[src/rtl/mux_stream_sel_if.sv]
// rtl/mux_stream_sel_if.sv - handshake bundle between producers, mux and consumer
interface mux_stream_sel_if #(
  parameter int NCH = 16,
  parameter int W   = 8
);
  localparam int SELW = $clog2(NCH);

  logic [NCH*W-1:0] in_data;
  logic [NCH-1:0]   in_valid;
  logic [NCH-1:0]   in_ready;
  logic             mode;
  logic [SELW-1:0]  sel;
  logic [W-1:0]     out_data;
  logic [SELW-1:0]  out_ch;
  logic             out_valid;
  logic             out_ready;

  // Environment side: drives producers, mode/sel and consumer ready
  modport master (
    output in_data, in_valid, mode, sel, out_ready,
    input  in_ready, out_data, out_ch, out_valid
  );

  // Mux side
  modport slave (
    input  in_data, in_valid, mode, sel, out_ready,
    output in_ready, out_data, out_ch, out_valid
  );
endinterface

[src/rtl/mux_stream_sel.sv]
// rtl/mux_stream_sel.sv - N-channel streaming mux, fixed or round-robin select, registered output
module mux_stream_sel #(
  parameter int NCH = 16,
  parameter int W   = 8
) (
  input logic             clk,
  input logic             rst,
  mux_stream_sel_if.slave bus
);
  localparam int SELW = $clog2(NCH);

  logic [W-1:0]    r_out_data;
  logic [SELW-1:0] r_out_ch;
  logic            r_out_valid;
  logic [SELW-1:0] r_rr_ptr;

  logic            w_load;
  logic            w_fix_valid;
  logic            w_rr_valid;
  logic [SELW-1:0] w_rr_grant;
  logic [SELW-1:0] w_cand;
  logic            w_grant_valid;
  logic [SELW-1:0] w_grant;
  logic            w_xfer;

  // Output register can take a beat when empty or being drained this cycle
  assign w_load = !r_out_valid || bus.out_ready;

  // Fixed select: out-of-range sel never grants
  assign w_fix_valid = (int'(bus.sel) < NCH) && bus.in_valid[bus.sel];

  // Round-robin search starting just after the last served channel; the
  // descending loop lets the nearest candidate overwrite farther ones
  always_comb begin
    w_rr_valid = 1'b0;
    w_rr_grant = '0;
    w_cand     = '0;
    for (int k = NCH; k >= 1; k--) begin
      w_cand = SELW'((int'(r_rr_ptr) + k) % NCH);
      if (bus.in_valid[w_cand]) begin
        w_rr_grant = w_cand;
        w_rr_valid = 1'b1;
      end
    end
  end

  assign w_grant_valid = bus.mode ? w_rr_valid : w_fix_valid;
  assign w_grant       = bus.mode ? w_rr_grant : bus.sel;
  assign w_xfer        = w_load && w_grant_valid;

  // One-hot ready to the granted channel, forced low while in reset
  always_comb begin
    bus.in_ready = '0;
    if (!rst && w_xfer) begin
      bus.in_ready[w_grant] = 1'b1;
    end
  end

  // Output register and round-robin pointer
  always_ff @(posedge clk or posedge rst) begin
    if (rst) begin
      r_out_valid <= 1'b0;
      r_out_data  <= '0;
      r_out_ch    <= '0;
      r_rr_ptr    <= SELW'(NCH - 1);
    end else begin
      if (w_xfer) begin
        r_out_valid <= 1'b1;
        r_out_data  <= bus.in_data[int'(w_grant)*W +: W];
        r_out_ch    <= w_grant;
        if (bus.mode) begin
          r_rr_ptr <= w_grant;
        end
      end else if (bus.out_ready) begin
        r_out_valid <= 1'b0;
      end
    end
  end

  assign bus.out_data  = r_out_data;
  assign bus.out_ch    = r_out_ch;
  assign bus.out_valid = r_out_valid;
endmodule

[src/flat_wrapper.sv]
// flat-port wrapper written by rule: the top's interface ports become plain ports
module mux_stream_sel_flat 
#(
  parameter int NCH = 16,
  parameter int W   = 8
)
  (clk, rst, bus_in_data, bus_in_valid, bus_mode, bus_sel, bus_out_ready, bus_in_ready, bus_out_data, bus_out_ch, bus_out_valid);
  mux_stream_sel_if #(.NCH(NCH), .W(W)) bus_i ();
  input logic clk;
  input logic rst;
  input wire logic [$bits(bus_i.in_data)-1:0] bus_in_data;
  input wire logic [$bits(bus_i.in_valid)-1:0] bus_in_valid;
  input wire logic [$bits(bus_i.mode)-1:0] bus_mode;
  input wire logic [$bits(bus_i.sel)-1:0] bus_sel;
  input wire logic [$bits(bus_i.out_ready)-1:0] bus_out_ready;
  output wire logic [$bits(bus_i.in_ready)-1:0] bus_in_ready;
  output wire logic [$bits(bus_i.out_data)-1:0] bus_out_data;
  output wire logic [$bits(bus_i.out_ch)-1:0] bus_out_ch;
  output wire logic [$bits(bus_i.out_valid)-1:0] bus_out_valid;
  assign bus_i.in_data = bus_in_data;
  assign bus_i.in_valid = bus_in_valid;
  assign bus_i.mode = bus_mode;
  assign bus_i.sel = bus_sel;
  assign bus_i.out_ready = bus_out_ready;
  assign bus_in_ready = bus_i.in_ready;
  assign bus_out_data = bus_i.out_data;
  assign bus_out_ch = bus_i.out_ch;
  assign bus_out_valid = bus_i.out_valid;
  mux_stream_sel #(.NCH(NCH), .W(W)) u_core (.clk(clk), .rst(rst), .bus(bus_i));
endmodule
[config.mk]
export PLATFORM = ihp-sg13g2
export DESIGN_NAME = mux_stream_sel_flat
export DESIGN_NICKNAME = d
export VERILOG_FILES = /design/src/rtl/mux_stream_sel_if.sv /design/src/rtl/mux_stream_sel.sv /design/src/flat_wrapper.sv
export SDC_FILE = /design/constraint.sdc
export NUM_CORES = 1
export LEC_CHECK = 0
export ABC_AREA = 0
export BUFFER_PORTS_ARGS = -buffer_cell sg13g2_buf_4
export CAP_MARGIN = 5
export CORE_UTILIZATION = 50
export CTS_CLUSTER_SIZE = 5
export DETAILED_ROUTE_END_ITERATION = 10
export PLACE_DENSITY_LB_ADDON = 0.1
export SLEW_MARGIN = 0
export SYNTH_ARGS = -nofsm -noshare
export SYNTH_HDL_FRONTEND = slang
export SYNTH_SLANG_ARGS = --single-unit
[constraint.sdc]
create_clock -name clk -period 5.4 [get_ports clk]
set_clock_uncertainty 0.2 [all_clocks]
set_input_delay 1.35 -clock clk [delete_from_list [all_inputs] [get_ports clk]]
set_output_delay 1.35 -clock clk [all_outputs]
set_load 0.01 [all_outputs]
== Yosys cells after proc, flatten, opt, wreduce, memory -nomap -nowiden ==
Index checks and enable logic that the tools add are counted.
Word-level totals
  word-level logic and storage cells: 121
  output and inout bits: 29
  register bits: 17
  input bits: 152
Operators by class
  add/subtract/negate cells: 16
  shifts and indexed selects: 1
  magnitude comparators: 19
  multiplexer cells: 73
  reduce and logical (&&, ||, !) cells: 8
Operators with widths (number)
  indexed part select 128 x 8 -> 8 bit: 1
  less-than comparator 4 x 5 -> 1 bit (second input constant): 18
  binary-select mux 1 bit (select 4 bit): 17
  2-to-1 mux 4 bit: 17
  2-to-1 mux 1 bit: 37
  adder 4 bit (second input constant): 8
  adder 4 x 3 -> 4 bit (second input constant): 4
  2-to-1 mux 16 bit: 1
  adder 4 x 1 -> 4 bit (second input constant): 2
  adder 4 x 2 -> 4 bit (second input constant): 2
  demux 1 bit (select 4 bit): 1
  >= comparator 4 x 1 -> 1 bit (second input constant): 1
  logical AND 1 bit: 3
  logical NOT 1 bit: 2
  AND reduction 2 bit: 1
  nonzero test 2 bit: 1
  logical OR 1 bit: 1

== Depth between registers and ports, before layout ==
Gate-level depths: netlist of run 1.
  depth in word-level cells: 25
  mapped depth: 19
  depth with buffers taken out: 12

== Worst setup path after synthesis of run 1 ==
OpenSTA, ideal clock, no wires.
  kind: input to output
  start point: input bus_in_valid[15]
  end point: output bus_in_ready[10]
  data required time: 3850 ps
  cell stages on the path: 14
  arrival: 3173 ps
  path buffers: 5
  setup slack: 677 ps
  cells stage by stage: buf_1 -> mux4_1 -> buf_1 -> mux4_1 -> buf_1 -> nand2_1 -> mux2_1 -> o21ai_1 -> nor4_1 -> a221oi_1 -> buf_8 -> buf_2 -> nand3b_1 -> nor2_1
Between the ends
  cells in the longest elaborated chain, start to end: 24
  elaborated cells between the ends (all ways): 76
  those cells by class: 2 x order compare; 71 x mux; 3 x reduce/logical
RTL lines
  start, declared: RTL line flat_wrapper.sv:12  | input wire logic [$bits(bus_i.in_valid)-1:0] bus_in_valid;
  binary-select mux 1 bit (select 4 bit): RTL line mux_stream_sel.sv:40  | if (bus.in_valid[w_cand]) begin
  2-to-1 mux 1 bit (not written as such): RTL line mux_stream_sel.sv:40
  2-to-1 mux 4 bit (16 in a row): RTL line mux_stream_sel.sv:40
  2-to-1 mux 4 bit: RTL line mux_stream_sel.sv:48  | assign w_grant = bus.mode ? w_rr_grant : bus.sel;
  less-than comparator 4 x 5 -> 1 bit (not written as such) or >= comparator 4 x 1 -> 1 bit (tied branches): RTL line mux_stream_sel.sv:55  | bus.in_ready[w_grant] = 1'b1;
  logical AND 1 bit (not written as such): RTL line mux_stream_sel.sv:55
  2-to-1 mux 1 bit (not written as such): RTL line mux_stream_sel.sv:55
  demux 1 bit (select 4 bit): RTL line mux_stream_sel.sv:55
  2-to-1 mux 16 bit (*): RTL line mux_stream_sel.sv:54  | if (!rst && w_xfer) begin
  end, declared: RTL line flat_wrapper.sv:16  | output wire logic [$bits(bus_i.in_ready)-1:0] bus_in_ready;
Every way passes the cells marked *; elsewhere a longest branch is shown, timed or not. The select of a mux whose other input is x is not followed.

== Worst setup path in the final report of run 1 ==
  start point: input bus_in_valid[11]
  end point: output bus_in_ready[13]
The elaborated chain is that of the path after synthesis.

==> results of run 1 <==
==> stage by stage <==
step                      hold WS (ns)  util, %  cells  worst slack, ns
final                           0.0969     65.9    798            0.315
after CTS                       0.0970     65.9    798            0.359
after detailed placement        0.0865     65.4    790            0.358
after global placement          0.0763     65.4    790            0.422
after global routing             0.126     65.9    798            0.113
after floorplan                 0.0877        -    625            0.677
==> flip-flops by register name, indices dropped and copies added, names as in the netlist <==
signal and flops:
u_core.bus.out_data 8, u_core.bus.out_ch 4, u_core.bus.out_valid 1, u_core.r_rr_ptr 4
==> area by class of cell <==
cell class,count,share of cell area (%)
Multi-Input combinational cell,516,63.8
Timing Repair Buffer,238,27.0
Sequential cell,17,7.42
Inverter,19,0.922
Clock buffer,5,0.647
Clock inverter,3,0.146
==> worst register-to-register path, stage delays in order, from the launching register on <==
cell and delay [ns]:
dfrbpq_1 0.26, buf_1 0.21, buf_1 0.21, buf_1 0.22, mux4_1 0.33, buf_1 0.17, mux4_1 0.29, nand2b_1 0.16
nor4_1 0.20, o21ai_1 0.15, a221oi_1 0.26, buf_1 0.24, buf_1 0.18, buf_1 0.22, buf_1 0.25, mux2_1 0.17
nor2_1 0.04, or4_1 0.24, o21ai_1 0.08
==> synth_stat cells <==
cell	n	area share, %
mux2_1	92	19
nor2_1	70	5.7
mux4_1	51	22
o21ai_1	44	4.5
nand2_1	42	3.4
buf_1	38	3.1
a21oi_1	32	3.3
a221oi_1	21	3.4
buf_2	20	2.0
nand2b_1	20	2.0
nor2b_1	20	2.0
inv_1	19	1.2
dfrbpq_1	17	9.4
and2_1	16	1.6
a22oi_1	15	1.8
nor3_1	14	1.4
nor4_1	13	1.6
nand3_1	11	1.1
a21o_1	10	1.4
xnor2_1	10	1.6
buf_8	9	2.4
nand3b_1	9	1.3
or4_1	8	1.3
buf_4	6	0.98
or2_1	6	0.61
nand4_1	5	0.61
or3_1	3	0.43
and3_1	1	0.14
nand2_2	1	0.12
nor3_2	1	0.18
xor2_1	1	0.16
==> routing by layer <==
metal,share of wire [%],vias to the layer above
Metal1,-,2723
Metal2,52,2602
Metal3,44,217
Metal4,4.2,2
Metal5,0.11,-
==> cell families after synthesis <==
group                     after synthesis  share of synthesized area, %
DFF                                    17                          9.40
buffers and inverters                  92                          9.71
and+or+nand+nor                       240                          23.8
xor gates and xnor gates               11                          1.80
muxes                                 143                          40.8
AOI/OAI and AO/OA                     122                          14.5
==> worst min-delay path by stage <==
stage,startpoint,endpoint,slack (ns),cells after the start
CTS,u_core.bus.out_ch[1],u_core.bus.out_ch[1],0.1,2
detailed placement,u_core.bus.out_ch[1],u_core.bus.out_ch[1],0.09,2
global placement,u_core.bus.out_ch[1],u_core.bus.out_ch[1],0.08,2
finish,u_core.bus.out_ch[0],u_core.bus.out_ch[0],0.1,2
global route,u_core.bus.out_ch[0],u_core.bus.out_ch[0],0.13,2
floorplan,u_core.bus.out_ch[0],u_core.bus.out_ch[0],0.09,2
==> load_flow_metrics.sql, run 1 <==
INSERT INTO impl_metrics (metric_group, metric, value, unit) VALUES
('clock_tree', 'root_buffer', 'buf_4', ''),
('global_route', 'grt_pass1_vias', '5624', ''),
('yosys', 'synth_warnings', '1', ''),
('job', 'max_cap_viol_count', '0', ''),
('global_route', 'track_usage', '12.5', '%'),
('die', 'floorplan.initialDensity', '52.0', '%'),
('die', 'floorplan.die.height', '168', 'µm'),
('yosys', 'mappedNetlistArea', '8860', 'µm²'),
('clock_tree', 'cts_setup_buffers', '0', ''),
('layout', 'layout.cell_area.non_filler', '11200', 'µm²'),
('route', 'detail_route.drc_violations', '0', ''),
('layout', 'layout-drive-gt1-share', '23.4', '%'),
('layout', 'commonest_non_fill_non_tap_cell_in_the_layout', 'buf_4', ''),
('worst_setup_path', 'timing.critical_path.slowest_cell_delay', '0.28', 'ns'),
('worst_setup_path', 'path_class', 'primary input to output port', ''),
('worst_setup_path', 'r2r_slack', '1.20', 'ns'),
('worst_setup_path', 'cp_top_family', 'simple AND/OR/NAND/NOR gates', ''),
('worst_setup_path', 'timing.critical_path.from', 'bus_in_valid[11]', ''),
('die', 'std_cell_rows', '34', ''),
('layout', 'most-common-layout-cells', 'buf_4 (185), mux2_1 (92), nor2_1 (70)', ''),
('timing', 'layout_worst_path_cycle_share', '94.2', '%'),
('worst_hold_path', 'tightest_hold_check_type', 'flop to flop', ''),
('timing', 'worst_slew_pin_slew', '0.610', 'ns'),
('clock_tree', 'ctsHtreeMaxLevel', '2', ''),
('route', 'route.antenna.remaining_nets', '0', ''),
('worst_setup_path', 'reg2reg_depth', '18', ''),
('die', 'number_of_tap_instances', '0', ''),
('global_route', 'antenna_found_initial', '0', ''),
('yosys', 'ys_types', '31', ''),
('layout', 'finish.net_count', '949', ''),
('timing', 'setup_repair_after_global_routing_missed_its_margin', 'false', ''),
('route', 'detailedRoute.firstPassIterationCount', '5', ''),
('worst_setup_path', 'critical_path.startpoint_type', 'primary input', ''),
('global_route', 'grt_pass1_wl', '40.4', 'mm'),
('worst_setup_path', 'crit_cells', '14', ''),
('route', 'via_per_inst', '6.95', ''),
('timing', 'max_clock_freq', '0.197', 'GHz'),
('yosys', 'mappedNetlistNets', '777', ''),
('run_status', 'status', 'finished, final reports clean', ''),
('global_route', 'grt_max_degree', '9', ''),
('layout', 'area_of_all_sequential_standard_cells', '833', 'µm²'),
('clock_tree', 'number_of_hold_repair_buffers_added_at_the_cts_stage', '0', ''),
('worst_setup_path', 'reg2reg_from', 'u_core.r_rr_ptr[0]', ''),
('worst_setup_path', 'r2r-end', 'u_core.bus.out_data[6]', ''),
('die', 'core', '17000', 'µm²'),
('layout', 'nFillCells', '900', ''),
('placed_design', 'buffer_ports.inserted', '180', ''),
('worst_setup_path', 'ordered_cell_list_for_the_critical_path', 'buf_4 > mux4_1 > buf_1 > inv_1 > mux4_1 > a21oi_1 > or4_1 > a221oi_1 > o21ai_1 > nor4_1 > nor3_2 > nand2b_1 > nor2_1 > buf_4', ''),
('clock_tree', 'cts.repair.resized', '0', ''),
('route', 'vias', '5544', ''),
('clock_tree', 'clk_latency', '0.19', 'ns'),
('worst_setup_path', 'worstPathBufferInverterCount', '4', ''),
('clock_tree', 'cts-root-to-sink-buffers', '2', ''),
('yosys', 'synthesis.area_per_instance', '14.2', 'µm²'),
('route', 'metal4_length', '1.12', 'mm'),
('placed_design', 'placedInstanceArea', '11100', 'µm²'),
('worst_setup_path', 'crit_path_top_delay_cell', 'mux4_1', ''),
('die', 'design.die.area', '28300', 'µm²'),
('clock_tree', 'clkSlewWorstSetupHoldPaths', '0.04', 'ns'),
('timing', 'number_of_max_fanout_violations_in_the_final_report', '0', ''),
('layout', 'area_delta_synth_final', '26.7', '%'),
('route', 'drt_first_iter_violations', '504', ''),
('route', 'detailroute.wirelength.metal3', '11.8', 'mm'),
('clock_tree', 'numClockSinks', '17', ''),
('die', 'io-pin-count', '181', ''),
('worst_setup_path', 'timing_endpoint_of_the_critical_path', 'bus_in_ready[13]', ''),
('worst_setup_path', 'critical_path.max_fanout', '7', ''),
('route', 'drt-wirelength-per-cell', '33.8', 'µm'),
('yosys', 'syn-instance-count', '625', ''),
('global_route', 'grt_metal4_use', '0.162', '%'),
('timing', 'setup_total_negative_slack', '0', 'ns');
Power of run 1 is not shown: default switching activity piles up to over one toggle a cycle in this logic, so the estimate is an artifact.
==> inputs of run 2 (changes only) <==
- CTS_BUF_LIST: not set -> sg13g2_buf_8
==> load_flow_metrics.sql, run 2 (synthesis gave the netlist of run 1 again) <==
INSERT INTO impl_metrics (metric_group, metric, value, unit) VALUES
('clock_tree', 'clk_latency', '0.14', 'ns'),
('timing', 'layout_worst_path_cycle_share', '94.2', '%'),
('route', 'detailedRoute.firstPassIterationCount', '4', ''),
('worst_setup_path', 'worst_ep_arrival_time', '3.53', 'ns'),
('clock_tree', 'clkSlewWorstSetupHoldPaths', '0.02', 'ns'),
('global_route', 'track_usage', '12.5', '%'),
('layout', 'most-common-layout-cells', 'buf_4 (180), mux2_1 (92), nor2_1 (70)', ''),
('run_status', 'status', 'finished, final reports clean', ''),
('layout', 'commonest_non_fill_non_tap_cell_in_the_layout', 'buf_4', ''),
('route', 'via_per_inst', '6.96', ''),
('die', 'design.die.area', '28300', 'µm²'),
('worst_setup_path', 'crit_path_top_delay_cell', 'mux4_1', ''),
('timing', 'period_minus_slack', '5.08', 'ns'),
('route', 'drt_wl_total', '27.0', 'mm'),
('job', 'max_cap_viol_count', '0', ''),
('timing', 'slew_viol_final', '0', ''),
('worst_setup_path', 'worstPathRequired', '3.85', 'ns'),
('die', 'core', '17000', 'µm²'),
('clock_tree', 'cts.repair.resized', '0', ''),
('die', 'floorplan.die.height', '168', 'µm'),
('clock_tree', 'number_of_hold_repair_buffers_added_at_the_cts_stage', '0', ''),
('die', 'io-pin-count', '181', ''),
('clock_tree', 'root_buffer', 'buf_8', ''),
('die', 'number_of_tap_instances', '0', ''),
('route', 'detail_route.drc_violations', '0', ''),
('global_route', 'grt_overflow_total', '0', ''),
('route', 'vias', '5555', ''),
('layout', 'nFillCells', '897', ''),
('layout', 'area_delta_synth_final', '27.2', '%'),
('die', 'floorplan.initialDensity', '52.0', '%'),
('clock_tree', 'cts-root-to-sink-buffers', '2', ''),
('timing', 'number_of_max_fanout_violations_in_the_final_report', '0', ''),
('placed_design', 'detailedPlacementHpwl', '23.2', 'mm'),
('global_route', 'grt_pass1_wl', '40.3', 'mm'),
('timing', 'setup_total_negative_slack', '0', 'ns'),
('layout', 'finish.net_count', '949', ''),
('worst_setup_path', 'critical_path.startpoint_type', 'primary input', ''),
('timing', 'finalHoldViolations', '0', ''),
('timing', 'timing.max_slew.rel_slack', '76.8', '%'),
('worst_setup_path', 'ordered_cell_list_for_the_critical_path', 'buf_4 > mux4_1 > buf_1 > inv_1 > mux4_1 > nor2_1 > a221oi_1 > nor3_1 > nor4_1 > a221oi_1 > buf_1 > nand2_1 > nor2_1 > buf_4', ''),
('die', 'floorplan.die.width', '168', 'µm'),
('layout', 'largest_register_ffs', '8', ''),
('clock_tree', 'ctsHtreeMaxLevel', '2', ''),
('worst_hold_path', 'tightest_hold_check_type', 'flop to flop', ''),
('worst_setup_path', 'critPathCaptureType', 'output port', ''),
('placed_design', 'globalplace.congestion', '0.667', ''),
('route', 'route.antenna.remaining_nets', '0', ''),
('global_route', 'grt_max_degree', '9', ''),
('worst_setup_path', 'timing.critical_path.slowest_cell_delay', '0.27', 'ns'),
('clock_tree', 'tritoncts_clock_tree', 'done', ''),
('clock_tree', 'cts_setup_buffers', '0', ''),
('die', 'std_cell_rows', '34', ''),
('global_route', 'grt_pass1_vias', '5636', ''),
('timing', 'worst_slew_pin_slew', '0.582', 'ns'),
('layout', 'insertedDiodeCount', '0', ''),
('timing', 'finalHoldWorstSlack', '0.0936', 'ns'),
('timing', 'max_clock_freq', '0.197', 'GHz'),
('timing', 'setup_violations', '0', ''),
('global_route', 'antenna_found_initial', '0', ''),
('layout', 'layout.cell_area.non_filler', '11300', 'µm²'),
('clock_tree', 'tritoncts.num_buffers', '5', ''),
('timing', 'setup_repair_after_global_routing_missed_its_margin', 'false', ''),
('placed_design', 'buffer_ports.inserted', '180', ''),
('worst_setup_path', 'path_class', 'primary input to output port', ''),
('route', 'drt_first_iter_violations', '537', ''),
('layout', 'layout-drive-gt1-share', '23.4', '%'),
('clock_tree', 'numClockSinks', '17', ''),
('placed_design', 'placedInstanceArea', '11100', 'µm²'),
('worst_setup_path', 'critical_path.max_fanout', '8', ''),
('route', 'drt-wirelength-per-cell', '33.8', 'µm');
[run 2: worst max-delay path, delay by kind of cell]
kind,cells,cell delay (ns)
muxes,2,0.49
AOI/OAI and AO/OA,2,0.35
and+or+nand+nor,5,0.61
buffers and inverters,5,0.74
[run 2: path summary, 6_finish.rpt]
check                                startpoint                     end  slack (ns)  cells after the start
max in group asynchronous                   rst  u_core.bus.out_data[2]        3.39                      3
hold reg to reg            u_core.bus.out_ch[0]    u_core.bus.out_ch[0]        0.09                      2
setup reg to reg             u_core.r_rr_ptr[0]  u_core.bus.out_data[6]        1.21                     18
setup / recovery                bus_in_valid[4]        bus_in_ready[13]        0.32                     14
min in group asynchronous                   rst    u_core.bus.out_ch[0]        1.32                      2
hold / removal             u_core.bus.out_ch[0]    u_core.bus.out_ch[0]        0.09                      2
[run 2: area by class of cell]
cell class	instances	area [µm²]	area share, %
multi-input combinational	516	7160	63.6
timing repair buffer	238	3030	26.9
sequential	17	833	7.39
clock buffer	5	118	1.05
inverter	19	103	0.918
clock inverter	3	16.3	0.145
[run 2: layer usage]
metal	up-vias	track usage [%]	wire length (µm)
Metal2	2586	31.6	13800
Metal4	2	0.420	1420
Metal3	243	19.3	11700
Metal1	2724	-	-
Metal5	-	0	2
[run 2: through the flow]
step	instances	worst slack, ns	utilization, %
global placement	790	0.422	65.4
floorplan	625	0.677	-
CTS	798	0.359	66.2
global route	798	0.113	66.2
finish	798	0.315	66.2
detailed placement	790	0.358	65.4
Power of run 2 is left out for the same reason.
==> inputs of run 3 (changes only) <==
- clock period: 5.4 -> 6.2 ns (I/O delays scaled with it)
==> load_flow_metrics.sql, run 3 (synthesis gave the netlist of run 1 again) <==
INSERT INTO impl_metrics (metric_group, metric, value, unit) VALUES
('worst_setup_path', 'r2r_slack', '1.55', 'ns'),
('layout', 'commonest_non_fill_non_tap_cell_in_the_layout', 'buf_4', ''),
('clock_tree', 'cts.repair.resized', '0', ''),
('worst_setup_path', 'reg2reg_from', 'u_core.r_rr_ptr[1]', ''),
('layout', 'multi_input_area', '7160', 'µm²'),
('route', 'via_per_inst', '6.91', ''),
('route', 'detailroute.wirelength.metal3', '11.6', 'mm'),
('die', 'core', '17000', 'µm²'),
('layout', 'area_delta_synth_final', '27.1', '%'),
('timing', 'layout_worst_path_cycle_share', '91.0', '%'),
('global_route', 'grt_max_degree', '9', ''),
('die', 'floorplan.initialDensity', '52.0', '%'),
('worst_hold_path', 'timing.hold.worst.start', 'u_core.bus.out_ch[1]', ''),
('timing', 'max_clock_freq', '0.177', 'GHz'),
('layout', 'nFillCells', '875', ''),
('worst_setup_path', 'timing.critical_path.slowest_cell_delay', '0.36', 'ns'),
('layout', 'area_of_all_sequential_standard_cells', '833', 'µm²'),
('die', 'floorplan.die.height', '168', 'µm'),
('global_route', 'grt_pass1_vias', '5604', ''),
('route', 'detail_route.drc_violations', '0', ''),
('timing', 'number_of_max_fanout_violations_in_the_final_report', '0', ''),
('layout', 'most-common-layout-cells', 'buf_4 (180), mux2_1 (92), nor2_1 (70)', ''),
('timing', 'worst_slew_pin_slew', '0.550', 'ns'),
('clock_tree', 'tritoncts_clock_tree', 'done', ''),
('run_status', 'status', 'finished, final reports clean', ''),
('worst_setup_path', 'worstPathRequired', '4.45', 'ns'),
('clock_tree', 'root_buffer', 'buf_8', ''),
('worst_setup_path', 'worst_ep_arrival_time', '3.89', 'ns'),
('die', 'std_cell_rows', '34', ''),
('job', 'max_cap_viol_count', '0', ''),
('global_route', 'grt_pass1_wl', '39.4', 'mm'),
('timing', 'finalHoldViolations', '0', ''),
('route', 'drt_wl_total', '26.3', 'mm'),
('die', 'number_of_tap_instances', '0', ''),
('clock_tree', 'cts-root-to-sink-buffers', '2', ''),
('worst_setup_path', 'r2r-end', 'u_core.bus.out_data[6]', ''),
('global_route', 'grt.metal2_usage', '30.2', '%'),
('worst_setup_path', 'reg2reg_depth', '19', ''),
('worst_setup_path', 'timing.critical_path.from', 'bus_in_valid[11]', ''),
('placed_design', 'detailedPlacementHpwl', '22.6', 'mm'),
('route', 'detailedRoute.firstPassIterationCount', '4', ''),
('route', 'route.antenna.remaining_nets', '0', ''),
('clock_tree', 'tritoncts.num_buffers', '5', ''),
('clock_tree', 'ctsHtreeMaxLevel', '2', ''),
('timing', 'timing.max_slew.rel_slack', '78.0', '%'),
('die', 'floorplan.die.width', '168', 'µm'),
('clock_tree', 'clkSlewWorstSetupHoldPaths', '0.03', 'ns'),
('worst_setup_path', 'critical_path.startpoint_type', 'primary input', ''),
('global_route', 'grt_overflow_total', '0', ''),
('layout', 'finish.net_count', '947', ''),
('layout', 'insertedDiodeCount', '0', ''),
('layout', 'final_util', '66.1', '%'),
('die', 'design.die.area', '28300', 'µm²'),
('route', 'metal4_length', '1.13', 'mm'),
('timing', 'period_minus_slack', '5.64', 'ns'),
('worst_hold_path', 'holdPathEnd', 'u_core.bus.out_ch[1]', ''),
('clock_tree', 'clk_latency', '0.14', 'ns'),
('route', 'vias', '5497', ''),
('layout', 'layout-drive-gt1-share', '23.5', '%'),
('timing', 'slew_viol_final', '0', ''),
('worst_hold_path', 'holdPathStages', '2', ''),
('global_route', 'grt_metal4_use', '0.775', '%'),
('worst_setup_path', 'critical_path.max_fanout', '8', ''),
('die', 'io-pin-count', '181', ''),
('layout', 'largest_register_ffs', '8', ''),
('clock_tree', 'number_of_hold_repair_buffers_added_at_the_cts_stage', '0', ''),
('timing', 'setup_repair_after_global_routing_missed_its_margin', 'false', ''),
('worst_setup_path', 'crit_path_top_delay_cell', 'a21oi_1', ''),
('global_route', 'track_usage', '12.1', '%'),
('timing', 'setup_violations', '0', ''),
('clock_tree', 'cts_setup_buffers', '0', ''),
('timing', 'setup_total_negative_slack', '0', 'ns'),
('route', 'metal2_length', '13.6', 'mm'),
('route', 'drt_first_iter_violations', '338', ''),
('placed_design', 'globalplace.congestion', '0.644', ''),
('global_route', 'globalRoute.busiestLayer', 'Metal2', ''),
('global_route', 'antenna_found_initial', '0', ''),
('timing', 'finalHoldWorstSlack', '0.0960', 'ns'),
('worst_hold_path', 'tightest_hold_check_type', 'flop to flop', ''),
('worst_setup_path', 'path_class', 'primary input to output port', ''),
('route', 'drt-wirelength-per-cell', '33.1', 'µm'),
('worst_setup_path', 'critPathCaptureType', 'output port', ''),
('clock_tree', 'numClockSinks', '17', ''),
('placed_design', 'buffer_ports.inserted', '180', ''),
('global_route', 'groute.layer.metal3.usage', '18.9', '%'),
('worst_setup_path', 'ordered_cell_list_for_the_critical_path', 'buf_4 > mux4_1 > buf_1 > inv_1 > mux4_1 > o21ai_1 > nand2_1 > a221oi_1 > a21oi_1 > nor3_1 > nand2b_1 > nor2_1 > buf_4', '');
[run 3: stage by stage]
stage	instance area [µm²]	cells	setup WS [ns]
2_1_floorplan	8860	625	1.08
3_3_place_gp	11100	788	0.765
3_5_place_dp	11100	788	0.585
4_1_cts	11300	796	0.583
5_1_grt	11300	796	0.282
6_report	11300	796	0.556
[run 3: worst max-delay path by stage]
stage                             endpoint  slack [ns]  cells past startpoint
after floorplan           bus_in_ready[10]        1.08                     14
after global routing       bus_in_ready[3]        0.28                     13
final                      bus_in_ready[3]        0.56                     13
after CTS                  bus_in_ready[3]        0.58                     13
after global placement     bus_in_ready[9]        0.76                     13
after detailed placement   bus_in_ready[3]        0.58                     13
[run 3: final cells by class]
type / instances / area share (%)
inverter: 19 / 0.919
multi-input combinational: 516 / 63.7
clock inverter: 3 / 0.145
timing repair buffer: 236 / 26.8
clock buffer: 5 / 1.05
sequential: 17 / 7.40
[run 3: critical path: cells and delay by family]
kind	cells	cell delay, ns
mux	2	0.47
simple gates	4	0.56
buf+inv	4	0.51
compound gates	3	0.81
[run 3: per-layer routing]
metal	part of all wire (%)	up-vias
Metal5	0	-
Metal4	4.3	0
Metal3	44	177
Metal2	52	2602
Metal1	-	2718
Power of run 3 is left out for the same reason.
